===== src/rtl/mips_ppl_pkg.sv =====
// rtl/mips_ppl_pkg.sv - shared constants for the pipelined MIPS stage registers
// Purpose : NOP encoding used as the empty-stage value, default widths of the
//           four inter-stage registers, and the occupancy count type.
// Ports   : none (package)
package mips_ppl_pkg;

  // sll $0,$0,0 encodes as all zeros.
  localparam logic [31:0] NOP_WORD = 32'h0000_0000;

  // IF/ID: pc + instruction
  localparam int IFID_W  = 64;
  // ID/EX: pc, rs/rt values, sign-extended immediate, rd/rt indices, control
  localparam int IDEX_W  = 32 * 4 + 5 * 2 + 12;
  // EX/MEM: alu result, store data, write register, control
  localparam int EXMEM_W = 32 * 2 + 5 + 6;
  // MEM/WB: load data, alu result, write register, control
  localparam int MEMWB_W = 32 * 2 + 5 + 2;

  typedef logic [1:0] occ_t;

endpackage


===== src/rtl/stage_entry.sv =====
// rtl/stage_entry.sv - one pipeline entry: data register plus valid bit
// Purpose : holds a single payload; clear empties it and parks the data at
//           NOP_VALUE so an empty stage always presents a bubble.
// Ports   : clock, reset (async, active-low)
//           i_load  - capture i_data and mark valid
//           i_clear - empty the entry (wins over i_load)
//           i_data  - payload to capture
//           o_valid - entry holds a real payload
//           o_data  - held payload, NOP_VALUE when empty
module stage_entry #(
  parameter int              bREG      = 32,
  parameter logic [bREG-1:0] NOP_VALUE = '0
) (
  input  logic            clock,
  input  logic            reset,
  input  logic            i_load,
  input  logic            i_clear,
  input  logic [bREG-1:0] i_data,
  output logic            o_valid,
  output logic [bREG-1:0] o_data
);

  logic            r_valid;
  logic [bREG-1:0] r_data;

  always_ff @(posedge clock or negedge reset) begin
    if (!reset) begin
      r_valid <= 1'b0;
      r_data  <= NOP_VALUE;
    end else if (i_clear) begin
      r_valid <= 1'b0;
      r_data  <= NOP_VALUE;
    end else if (i_load) begin
      r_valid <= 1'b1;
      r_data  <= i_data;
    end
  end

  assign o_valid = r_valid;
  assign o_data  = r_data;

endmodule


===== src/rtl/skid_pipe_reg.sv =====
// rtl/skid_pipe_reg.sv - valid/ready pipeline stage with 2-entry skid buffer
// Purpose : inter-stage register with full throughput, registered in_ready,
//           synchronous flush and NOP output when empty.
// Ports   : clock, reset (async, active-low)
//           flush               - drop both entries, refuse input this cycle
//           in_valid/in_data    - upstream payload
//           in_ready            - stage accepts in_data this cycle
//           out_valid/out_data  - head entry (NOP_VALUE when empty)
//           out_ready           - downstream consumes head this cycle
//           occupancy           - entries held (0..2)
module skid_pipe_reg
  import mips_ppl_pkg::*;
#(
  parameter int              bREG      = 32,
  parameter logic [bREG-1:0] NOP_VALUE = bREG'(NOP_WORD)
) (
  input  logic            clock,
  input  logic            reset,
  input  logic            flush,
  input  logic            in_valid,
  input  logic [bREG-1:0] in_data,
  output logic            in_ready,
  output logic            out_valid,
  output logic [bREG-1:0] out_data,
  input  logic            out_ready,
  output occ_t            occupancy
);

  logic            w_main_valid;
  logic [bREG-1:0] w_main_data;
  logic            w_skid_valid;
  logic [bREG-1:0] w_skid_data;

  logic            w_in_fire;
  logic            w_out_fire;
  logic            w_main_load;
  logic            w_main_clear;
  logic [bREG-1:0] w_main_next;
  logic            w_skid_load;
  logic            w_skid_clear;

  // in_ready comes straight off the skid flop; flush is the only
  // combinational input, so back-pressure never chains across stages.
  assign in_ready   = !w_skid_valid && !flush;
  assign w_in_fire  = in_valid && in_ready;
  assign w_out_fire = w_main_valid && out_ready;

  always_comb begin
    w_main_load  = 1'b0;
    w_main_clear = 1'b0;
    w_main_next  = in_data;
    w_skid_load  = 1'b0;
    w_skid_clear = 1'b0;
    if (flush) begin
      w_main_clear = 1'b1;
      w_skid_clear = 1'b1;
    end else if (!w_main_valid) begin
      w_main_load = w_in_fire;
    end else if (!w_skid_valid) begin
      if (w_out_fire) begin
        // head leaves: either replace it or fall back to a bubble
        w_main_load  = w_in_fire;
        w_main_clear = !w_in_fire;
      end else begin
        w_skid_load = w_in_fire;
      end
    end else if (w_out_fire) begin
      // skid is older than anything upstream, so it becomes the head
      w_main_load  = 1'b1;
      w_main_next  = w_skid_data;
      w_skid_clear = 1'b1;
    end
  end

  stage_entry #(.bREG(bREG), .NOP_VALUE(NOP_VALUE)) u_main (
    .clock   (clock),
    .reset   (reset),
    .i_load  (w_main_load),
    .i_clear (w_main_clear),
    .i_data  (w_main_next),
    .o_valid (w_main_valid),
    .o_data  (w_main_data)
  );

  stage_entry #(.bREG(bREG), .NOP_VALUE(NOP_VALUE)) u_skid (
    .clock   (clock),
    .reset   (reset),
    .i_load  (w_skid_load),
    .i_clear (w_skid_clear),
    .i_data  (in_data),
    .o_valid (w_skid_valid),
    .o_data  (w_skid_data)
  );

  assign out_valid = w_main_valid;
  assign out_data  = w_main_data;
  // Both terms are flops, so occupancy changes only with the entries.
  assign occupancy = {1'b0, w_main_valid} + {1'b0, w_skid_valid};

endmodule


===== config.mk =====
export PLATFORM = asap7
export DESIGN_NAME = skid_pipe_reg
export DESIGN_NICKNAME = d
export VERILOG_FILES = /design/src/rtl/mips_ppl_pkg.sv /design/src/rtl/stage_entry.sv /design/src/rtl/skid_pipe_reg.sv
export SDC_FILE = /design/constraint.sdc
export NUM_CORES = 1
export LEC_CHECK = 0
export ABC_AREA = 1
export BUFFER_PORTS_ARGS = -buffer_cell BUFx4_ASAP7_75t_R
export CAP_MARGIN = 20
export CELL_PAD_IN_SITES_DETAIL_PLACEMENT = 0
export CELL_PAD_IN_SITES_GLOBAL_PLACEMENT = 1
export CORE_MARGIN = 1.5
export CORE_UTILIZATION = 42
export CORNER = TC
export DETAILED_ROUTE_END_ITERATION = 10
export PLACE_DENSITY = 0.89
export SETUP_SLACK_MARGIN = 40.0
export SKIP_CTS_REPAIR_TIMING = 1
export SYNTH_ARGS = -nofsm -noshare
export SYNTH_HDL_FRONTEND = slang
export SYNTH_SLANG_ARGS = --single-unit

===== constraint.sdc =====
# times in ps, capacitances in fF
create_clock -name clock -period 235 [get_ports clock]
set_input_delay 23.5 -clock clock [delete_from_list [all_inputs] [get_ports clock]]
set_output_delay 23.5 -clock clock [all_outputs]
set_load 2 [all_outputs]

---- Word-level counts from Yosys, hierarchy flattened ----
Index checks and enable logic that the tools add are counted.
cells by class
  reduce and logical (&&, ||, !) cells .... 8
  $add $sub $neg .......................... 1
  muxes and demuxes ....................... 28
operator list
  cell                  count
  two-way mux 32 bit    8
  two-way mux 1 bit     20
  nonzero test 2 bit    2
  logical AND 1 bit     3
  zero test 1 bit       3
  adder 1 x 1 -> 2 bit  1
word-level totals
  logic and storage cells ................. 41
  flip-flop bits (word level) ............. 66

---- Logic depth before layout (Yosys ltp) ----
Gate-level depths: netlist of the first run.
  depth in word-level cells ............... 9
  mapped depth ............................ 7

---- By module ----
From an unflattened synthesis of the first run, not the netlist that was laid out.
unflattened totals
  cell total of the unflattened synthesis .. 477
  area total of the unflattened synthesis .. 69.824 um2
modules (own cells, without submodules)
  module         cells each  times used  area each (um2)
  stage_entry    176         2           26.331
  skid_pipe_reg  125         1           17.161

---- Least setup slack after synthesis of the first run ----
Ideal clock, no wire load.
  path type ............................... flip-flop to flip-flop
  start ................................... register u_main.r_valid (netlist: u_main.o_valid)
  end ..................................... register u_main.r_data[0] (netlist: u_main.o_data[0])
  cell stages (with the launch flop) ...... 6
  clock period less this slack ............ 251.6 ps
  required time ........................... 214.6 ps
  arrival ................................. 231.2 ps
  library setup time ...................... 20.4 ps
  setup slack ............................. -16.6 ps
  path through ............................ DFFASRHQNx1 NOR3x2 BUFx2 NAND3x1 AOI21x1 NOR2x2
between the ends
  cells in the longest elaborated chain, start to end .. 7
ends and longest elaborated chain
  what                      line                 text
  start: declaration        stage_entry.sv:23    logic r_valid;
  start signal: assignment  stage_entry.sv:28    r_valid <= 1'b0;
  start signal: assignment  stage_entry.sv:31    r_valid <= 1'b0;
  start signal: assignment  stage_entry.sv:34    r_valid <= 1'b1;
  logical AND 1 bit         skid_pipe_reg.sv:46  assign w_out_fire = w_main_valid && out_ready;
  two-way mux 32 bit        skid_pipe_reg.sv:67  end else if (w_out_fire) begin
  two-way mux 32 bit        skid_pipe_reg.sv:59  end else if (!w_skid_valid) begin
  two-way mux 32 bit        skid_pipe_reg.sv:57  end else if (!w_main_valid) begin
  two-way mux 32 bit        skid_pipe_reg.sv:54  if (flush) begin
  two-way mux 32 bit        stage_entry.sv:33    end else if (i_load) begin
  two-way mux 32 bit        stage_entry.sv:30    end else if (i_clear) begin
  end signal: assignment    stage_entry.sv:35    r_data <= i_data;
  end: declaration          stage_entry.sv:24    logic [bREG-1:0] r_data;
Parallel ways exist; a longest one is shown, timed or not. The select of a mux whose other input is x is not followed.
A chain may end at the register's enable or synchronous reset.

---- Worst setup path after layout of the first run ----
  start ................................... register u_skid.r_valid (netlist: u_skid.o_valid)
  end ..................................... register u_main.r_data[20] (netlist: u_main.o_data[20])
between the ends
  cells in the longest elaborated chain, start to end .. 9
ends and longest elaborated chain
  what                                                      line                 text
  start: declaration                                        stage_entry.sv:23
  start signal: assignment                                  stage_entry.sv:28
  start signal: assignment                                  stage_entry.sv:31
  start signal: assignment                                  stage_entry.sv:34
  zero test 1 bit                                           n/a
  logical AND 1 bit                                         skid_pipe_reg.sv:44  assign in_ready = !w_skid_valid && !flush;
  logical AND 1 bit                                         skid_pipe_reg.sv:45  assign w_in_fire = in_valid && in_ready;
  zero test 1 bit                                           skid_pipe_reg.sv:63  w_main_clear = !w_in_fire;
  two-way mux 1 bit                                         skid_pipe_reg.sv:60  if (w_out_fire) begin
  two-way mux 1 bit                                         skid_pipe_reg.sv:59
  two-way mux 1 bit                                         skid_pipe_reg.sv:57
  two-way mux 1 bit                                         skid_pipe_reg.sv:54
  two-way mux 32 bit or nonzero test 2 bit (tied branches)  n/a
Parallel ways exist; a longest one is shown, timed or not. The select of a mux whose other input is x is not followed.

==> results_dict.tcl, run 1 <==
set metrics [dict create \
    antennaDiodeCount 0 \
    drtIter0Drc 75 \
    grt_max_degree 67 \
    wl_per_cell_um 1.84 \
    avgSynthCellArea_sq_um 0.145 \
    setup_viol 61 \
    fin_ws_ps -12.5 \
    synth-seq-cells 66 \
    violations "setup timing" \
    fin_nets 663 \
    vias_per_cell 6.30 \
    total_power_uw 714 \
    cp_data_required_time_ps 280 \
    synth_top_area_share_pct 41.7 \
    initial_core_util_pct 43.3 \
    skew_ps 3.86 \
    portBuffers 72 \
    wl_um 1320 \
    final_cell_mix "70 x BUFx4, 66 x OAI21x1, 66 x DFFASRHQNx1, 66 x TIEHIx1, 50 x INVx1" \
    dp_hpwl_um 909 \
    ctsHtreeMaxLevel 3 \
    cts.clk_slew.worst_paths_ps 22 \
    first_pass_iters 4 \
    final.setup.tns_ps -543 \
    cp_max_fo 5 \
    core-area_sq_um 139 \
    dieHeight_um 14.9 \
    cts.path.max_buffers 2 \
    slew_violations 0 \
    drc_errors 0 \
    r2r-start "u_skid.o_valid" \
    max_freq_ghz 4.04 \
    reg2reg_to "u_main.o_data[20]" \
    grt_usage_pct 6.89 \
    clk_root_buffer_cell "BUFx4" \
    hold_path.class "input pin to asynchronous set/reset pin" \
    post-route-cell-area_sq_um 82.7 \
    ys_top_cells_by_area "DFFASRHQNx1 42%, OAI21x1 13%, NAND3x1 8.6%, AOI21x1 6.4%, NOR2x2 5.3%" \
    synth_largest_area_cell "DFFASRHQNx1" \
    period_share_pct 105 \
    synth.distinct_cells 22 \
    place_area_sq_um 72.4 \
    drive_gt1_share_pct 37.9 \
    gp_congestion 0.528 \
    layout_commonest_cell "BUFx4" \
    start_kind "flip-flop" \
    rrSetupSlack_ps -12 \
    cap_violations 0 \
    status "finished with violations" \
    syn2layout_area_growth_pct 37.9 \
    final_hold_viol_count 0 \
    arrival_ps 292 \
    grt_first_pass_wirelength_um 1990 \
    vias 4510 \
    path_common_cell "BUFx6f" \
    row_count 43 \
    ir_drop_mv 4.11 \
    cts_tree "done" \
    leakagePower_uw 0.0690 \
    path_delay_family "buffers and inverters" \
    synth_area_sq_um 60.0 \
    die_x_um 14.9 \
    endpoint_kind "flip-flop" \
    postRouteAntennaNets 0 \
    max_stage_delay_ps 70 \
    max-slew-margin-rel_pct 47.9 \
    die-area_sq_um 223 \
    cts_buffers 9 \
    worst_slew_pin_slew_ps 167 \
    rsz0062_at_grt "yes" \
    yosysWarnings 1 \
    grt_pass1_vias 3850 \
    crit_chain "BUFx6f, BUFx3, NAND3x2, AOI21x1, BUFx6f, BUFx10, OAI21x1, NOR2x1" \
    cp_slowest_cell "DFFASRHQNx1" \
    syn_inst 413 \
    design.portCount 73 \
    crit_type "flip-flop to flip-flop" \
    power_density_nw_per_um2 8630 \
    clkLatencyLatePin_ps 63 \
    reg2reg_depth 8 \
    grt-ovfl-total 0 \
    min_period_ps 247 \
    fill_cells 656 \
    clkSinkCount 66 \
    cp_num_buf_inv 4 \
    ys_seq_area_share_pct 41.7 \
]
[final cells by class]
type / count / area [sq um] / share of cell area (%)
Inverter: 71 / 3.50 / 4.23
Multi-Input combinational cell: 241 / 28.6 / 34.6
Clock inverter: 1 / 0.0729 / 0.0882
Timing Repair Buffer: 171 / 18.4 / 22.3
Clock buffer: 14 / 1.65 / 1.99
Tap cell: 86 / 2.51 / 3.03
Tie cell: 66 / 2.89 / 3.49
Sequential cell: 66 / 25.0 / 30.3
[synth_stat cells]
| library cell | count |
|---|---|
| AO21x1 | 32 |
| AOI21x1 | 33 |
| BUFx2 | 18 |
| BUFx3 | 7 |
| BUFx6f | 9 |
| DFFASRHQNx1 | 66 |
| INVx1 | 66 |
| INVx2 | 1 |
| INVx3 | 3 |
| INVx4 | 1 |
| NAND2x1 | 2 |
| NAND2x2 | 2 |
| NAND3x1 | 32 |
| NAND3x2 | 1 |
| NOR2x1 | 14 |
| NOR2x2 | 22 |
| NOR3x2 | 2 |
| OA21x2 | 2 |
| OAI21x1 | 66 |
| OR3x1 | 32 |
| TIEHIx1 | 1 |
| XOR2x2 | 1 |
[power breakdown]
group | internal, uW | switching [uW] | total [uW]
Sequential | 223 | 8.86 | 232
Clock | 128 | 115 | 244
Combinational | 113 | 125 | 238
[through the flow]
stage | util (%) | setup WS, ps | hold WS, ps | cells
floorplan | - | -14.0 | 2.34 | 478
global placement | 52.2 | -0.373 | 59.2 | 624
detailed placement | 52.2 | -5.76 | 60.0 | 624
CTS | 53.5 | -45.8 | -8.31 | 639
global route | 59.7 | -19.0 | 7.75 | 716
finish | 59.7 | -12.5 | 5.07 | 716
[how the worst max path moves through the flow]
| stage | start | to | slack, ps | depth (start not counted) |
|---|---|---|---|---|
| 2_1_floorplan | u_main.o_valid | u_main.o_data[0] | -14 | 6 |
| 3_3_place_gp | u_skid.o_valid | u_main.o_data[23] | -0.4 | 7 |
| 3_5_place_dp | u_skid.o_valid | u_main.o_data[6] | -6 | 7 |
| 4_1_cts | u_skid.o_valid | occupancy[1] | -46 | 4 |
| 5_1_grt | u_skid.o_valid | occupancy[1] | -19 | 4 |
| 6_report | u_skid.o_valid | u_main.o_data[20] | -12 | 8 |
[sequential cells by signal, indices dropped and copies added (netlist names)]
register        cells
u_main.o_data      32
u_main.o_valid      1
u_skid.o_valid      1
u_skid.o_data      32
[cells by family after synthesis]
logic type / count (synthesis) / share of synthesized area, %
buffers and inverters: 105 / 10.8
xor gates and xnor gates: 1 / 0.267
other: 1 / 0.0729
AOI/OAI and AO/OA: 133 / 24.3
and+or+nand+nor: 107 / 22.9
DFF: 66 / 41.7
[worst register-to-register path, stage by stage, from the launching register on]
cell and delay [ps]:
DFFASRHQNx1 70, BUFx6f 25, BUFx3 24, NAND3x2 15, AOI21x1 16, BUFx6f 24
BUFx10 26, OAI21x1 13, NOR2x1 14
[layer usage]
layer	share of wire (%)	track usage (%)	wire, um	vias up
M4	8.6	2.18	114	57
M5	4.1	2.84	54	0
M1	-	-	-	1691
M7	0	0	0	-
M3	51	13.4	672	270
M2	36	15.3	479	2492
M6	0	0	0	0
Power figures use the tool's default switching activity.
==> run 2: changes to the inputs <==
--- a/config.mk
+++ b/config.mk
@@ -10,6 +10,7 @@
 export CAP_MARGIN = 20
 export CELL_PAD_IN_SITES_DETAIL_PLACEMENT = 0
 export CELL_PAD_IN_SITES_GLOBAL_PLACEMENT = 1
+export CORE_ASPECT_RATIO = 0.5
 export CORE_MARGIN = 1.5
 export CORE_UTILIZATION = 42
 export CORNER = TC
==> run 2 against run 1 <==
The flow finishes with violations (hold timing, setup timing). Sequential share of layout area fell by 0.14 points. Count of clock-buffer cells in the layout decreased by 1. Wire length rose by 6.2%. Largest power group unchanged. Sequential power hardly changed. Core utilization rose by 1.2 points. Flip-flop and latch count unchanged. Combinational power about the same. Register-to-register slack lost 5 ps. First-iteration DRC count is 5.3% lower. Setup slack got worse by 5.2 ps.
==> results_dict.tcl, run 2 (synthesis gave the netlist of run 1 again) <==
set metrics [dict create \
    clk_root_buffer_cell "BUFx4" \
    vias_per_cell 6.57 \
    cap_violations 0 \
    dp_hpwl_um 926 \
    hold_path.class "input pin to asynchronous set/reset pin" \
    antennaDiodeCount 0 \
    arrival_ps 299 \
    die-area_sq_um 228 \
    postRouteAntennaNets 0 \
    p_int_uw 474 \
    cp_max_fo 18 \
    die_x_um 19.9 \
    worst_slew_pin_slew_ps 184 \
    total_power_uw 732 \
    leakagePower_uw 0.0712 \
    portBuffers 72 \
    wl_um 1400 \
    clockPowerShare_pct 35.5 \
    power_density_nw_per_um2 8810 \
    wl_per_cell_um 2.00 \
    ctsHtreeMaxLevel 3 \
    fin_ws_ps -17.7 \
    cp_data_required_time_ps 282 \
    cts.clk_slew.worst_paths_ps 22 \
    power_frac_seq_pct 31.6 \
    crit_type "flip-flop to flip-flop" \
    grt_pass1_vias 3999 \
    grt_first_pass_wirelength_um 2050 \
    max_freq_ghz 3.96 \
    power_switching_uw 258 \
    layout_commonest_cell "BUFx4" \
    final_cell_mix "68 x BUFx4, 66 x OAI21x1, 66 x DFFASRHQNx1, 66 x TIEHIx1, 56 x INVx1" \
    ir_drop_mv 3.23 \
    row_count 30 \
    drive_gt1_share_pct 38.1 \
    drtIter0Drc 71 \
    p_sw_share_pct 35.2 \
    syn2layout_area_growth_pct 38.5 \
    gp_congestion 0.549 \
    start_kind "flip-flop" \
    rsz0062_at_grt "yes" \
    power_frac_comb_pct 33.0 \
    vias 4619 \
    initial_core_util_pct 43.9 \
    clkLatencyLatePin_ps 63 \
    status "finished with violations" \
    slew_violations 0 \
    max-slew-margin-rel_pct 42.6 \
    dieHeight_um 11.4 \
    clkSinkCount 66 \
    place_ws_ps -0.0586 \
    cts.path.max_buffers 2 \
    cts_tree "done" \
    design.portCount 73 \
    grt_max_degree 67 \
    period_share_pct 108 \
    endpoint_kind "flip-flop" \
    drc_errors 0 \
    core-area_sq_um 136 \
    reg2reg_depth 8 \
    fin_nets 675 \
    setup_viol 66 \
    violations "hold timing, setup timing" \
    min_period_ps 253 \
    grt-ovfl-total 0 \
    fin_hold_ws_ps -1.67 \
    first_pass_iters 4 \
    skew_ps 3.68 \
    final_hold_viol_count 1 \
    cts_buffers 9 \
    grt_usage_pct 7.03 \
    rrSetupSlack_ps -18 \
]
==> run 2: layout make-up <==
| cell class | count | area, sq um |
|---|---|---|
| Timing Repair Buffer | 183 | 19.6 |
| Clock buffer | 13 | 1.68 |
| Tap cell | 60 | 1.75 |
| Clock inverter | 3 | 0.219 |
| Tie cell | 66 | 2.89 |
| Inverter | 71 | 3.41 |
| Sequential cell | 66 | 25.0 |
| Multi-Input combinational cell | 241 | 28.5 |
| Fill cell | 711 | 53.4 |
==> run 2: worst max-delay path: stages, from the launching register on <==
cell and delay [ps]:
DFFASRHQNx1 64, BUFx6f 28, NOR2x2 20, BUFx6f 23, INVx2 7, AOI21x1 18, BUFx6f 32, OAI21x1 20
NOR2x2 12
==> run 2: power groups by stage <==
stage	Combinational, uW	Clock (uW)	Sequential (uW)
2_1_floorplan	131	0	237
3_3_place_gp	194	0	236
3_5_place_dp	195	0	236
4_1_cts	196	262	230
5_1_grt	252	272	232
6_report	241	260	231
==> run 2: final timing paths <==
| path | from | endpoint |
|---|---|---|
| worst min register to register | u_skid.o_data[9] | u_skid.o_data[9] |
| worst max-delay path | u_skid.o_valid | u_main.o_data[13] |
| worst min-delay path | reset | u_main.o_data[28] |
| min in group clock | in_data[9] | u_skid.o_data[9] |
| worst max register to register | u_skid.o_valid | u_main.o_data[13] |
| max in group asynchronous | reset | u_skid.o_data[17] |
==> run 2: metal layers <==
| layer | track usage (%) | vias up | wire (um) |
|---|---|---|---|
| M1 | - | 1717 | - |
| M2 | 16.0 | 2517 | 503 |
| M3 | 13.4 | 327 | 662 |
| M4 | 2.64 | 58 | 180 |
| M5 | 2.46 | 0 | 57 |
| M6 | 0 | 0 | 0 |
| M7 | 0 | - | 0 |
==> run 2: through the flow <==
step	instance area (sq um)	cells	setup TNS [ps]	hold slack [ps]	utilization, %
final	83.1	703	-764	-1.67	60.9
after CTS	73.8	618	-71.5	-11.1	54.1
after global placement	71.9	602	0	59.3	52.7
after global routing	83.1	703	-1143	3.20	60.9
after floorplan	63.1	478	-816	2.34	-
after detailed placement	71.9	602	-0.0586	60.0	52.7
==> run 3: changes to the inputs <==
--- a/config.mk
+++ b/config.mk
@@ -16,6 +16,7 @@
 export CORNER = TC
 export DETAILED_ROUTE_END_ITERATION = 10
 export PLACE_DENSITY = 0.89
+export REMOVE_ABC_BUFFERS = 1
 export SETUP_SLACK_MARGIN = 40.0
 export SKIP_CTS_REPAIR_TIMING = 1
 export SYNTH_ARGS = -nofsm -noshare
==> run 3 against run 2 <==
The run still ends with hold timing, setup timing unresolved. Flip-flop and latch count unchanged. Cell count is 2.4% lower. Wire length up 1.2%. Sequential share of layout area is 0.47 points higher.
==> results_dict.tcl, run 3 (synthesis gave the netlist of run 1 again) <==
set metrics [dict create \
    setup_viol 66 \
    vias 4671 \
    postRouteAntennaNets 0 \
    drive_gt1_share_pct 36.7 \
    cts.path.max_buffers 2 \
    violations "hold timing, setup timing" \
    vias_per_cell 6.81 \
    power_density_nw_per_um2 8860 \
    first_pass_iters 4 \
    clkSinkCount 66 \
    endpoint_kind "flip-flop" \
    portBuffers 72 \
    cp_max_fo 17 \
    cts.clk_slew.worst_paths_ps 22 \
    hold_path.class "input pin to asynchronous set/reset pin" \
    die-area_sq_um 228 \
    leakagePower_uw 0.0687 \
    grt-ovfl-total 0 \
    ctsHtreeMaxLevel 3 \
    period_share_pct 106 \
    multi_input_area_sq_um 28.5 \
    grt_usage_pct 6.91 \
    die_x_um 19.9 \
    worst_slew_pin_slew_ps 178 \
    cts_buffers 9 \
    crit_type "flip-flop to flip-flop" \
    cp_num_buf_inv 4 \
    grt_pass1_vias 3963 \
    cp_data_required_time_ps 280 \
    finalNonFillerCells 686 \
    drtIter0Drc 76 \
    max-slew-margin-rel_pct 44.3 \
    antennaDiodeCount 0 \
    status "finished with violations" \
    crit_chain "BUFx6f, BUFx12f, BUFx3, NAND3x2, AOI21x1, BUFx6f, OAI21x1, NOR2x2" \
    ir_drop_mv 2.89 \
    cts_tree "done" \
    max_stage_delay_ps 60 \
    initial_core_util_pct 43.9 \
    cap_violations 0 \
    wl_per_cell_um 2.07 \
    start_kind "flip-flop" \
    ff_latch_area_sq_um 25.0 \
    place_inst 596 \
    skew_ps 3.28 \
    gp_congestion 0.542 \
    clk_root_buffer_cell "BUFx4" \
    max_freq_ghz 4.00 \
    drc_errors 0 \
    core-area_sq_um 136 \
    fin_hold_ws_ps -0.815 \
    grt_first_pass_wirelength_um 2010 \
    path_delay_family "buffers and inverters" \
    wl_um 1420 \
    grt_max_degree 67 \
    rsz0062_at_grt "yes" \
    layout_commonest_cell "BUFx4" \
    row_count 30 \
    dieHeight_um 11.4 \
    syn2layout_area_growth_pct 36.4 \
    arrival_ps 295 \
    final_hold_viol_count 5 \
    final_cell_mix "72 x BUFx4, 66 x OAI21x1, 66 x DFFASRHQNx1, 66 x TIEHIx1, 54 x INVx1" \
    cp_slowest_cell "DFFASRHQNx1" \
    fill_cells 623 \
    slew_violations 0 \
    design.portCount 73 \
    fin_nets 659 \
    min_period_ps 250 \
    clkLatencyLatePin_ps 62 \
    fin_ws_ps -15.2 \
    path_common_cell "BUFx6f" \
    dp_hpwl_um 870 \
]
## run 3: cell types whose count changed in the layout (fill, tap and decap cells not counted), moves of 2 or more
cell	before	now
INVx3	5	2
INVx2	11	13
BUFx4	68	72
INVx1	56	54
BUFx12f	5	10
BUFx4f	13	7
BUFx6f	32	21
BUFx3	40	33
## run 3: path summary, 6_finish.rpt
path | slack, ps | cells past startpoint | startpoint | end
max | -15 | 8 | u_skid.o_valid | u_main.o_data[29]
min reg2reg | 59 | 1 | u_skid.o_data[14] | u_skid.o_data[14]
max in group asynchronous | 185 | 2 | reset | u_main.o_data[20]
max reg2reg | -15 | 8 | u_skid.o_valid | u_main.o_data[29]
min in group clock | 5 | 4 | in_data[24] | u_skid.o_data[24]
min | -0.8 | 2 | reset | u_main.o_data[19]
## run 3: routing by layer
metal  GRT usage [%]  wire length, um
M3              13.0              671
M7                 0                0
M6                 0                0
M5              2.55               71
M2              15.8              486
M4              2.50              190
## run 3: power by group
| part | total [uW] | switching [uW] | internal (uW) |
|---|---|---|---|
| registers | 231 | 8.47 | 223 |
| logic | 241 | 127 | 114 |
| clock network | 252 | 118 | 135 |
## run 3: through the flow
| step | instance area, sq um | TNS (ps) | util [%] | total power, uW | setup slack [ps] |
|---|---|---|---|---|---|
| 2_1_floorplan | 59.6 | -11223 | - | 353 | -210 |
| 3_5_place_dp | 71.4 | 0 | 52.3 | 430 | 2.06 |
| 6_report | 81.8 | -508 | 59.9 | 725 | -15.2 |
| 4_1_cts | 73.1 | -39.7 | 53.6 | 677 | -33.7 |
| 5_1_grt | 81.8 | -905 | 59.9 | 748 | -20.0 |
| 3_3_place_gp | 71.4 | 0 | 52.3 | 428 | 4.76 |
## run 3: cell type report
| type | count | area share (%) |
|---|---|---|
| multi-input combinational | 241 | 34.8 |
| inverter | 71 | 4.30 |
| timing repair buffer | 167 | 22.4 |
| clock inverter | 1 | 0.0891 |
| sequential | 66 | 30.6 |
| tie | 66 | 3.53 |
| clock buffer | 14 | 2.10 |
| tap | 60 | 2.14 |
## run 3: worst reg2reg max path, stage delays in order (launching register included)
cell         delay, ps
DFFASRHQNx1         60
BUFx6f              23
BUFx12f             19
BUFx3               21
NAND3x2             13
AOI21x1             23
BUFx6f              32
OAI21x1             29
NOR2x2              13
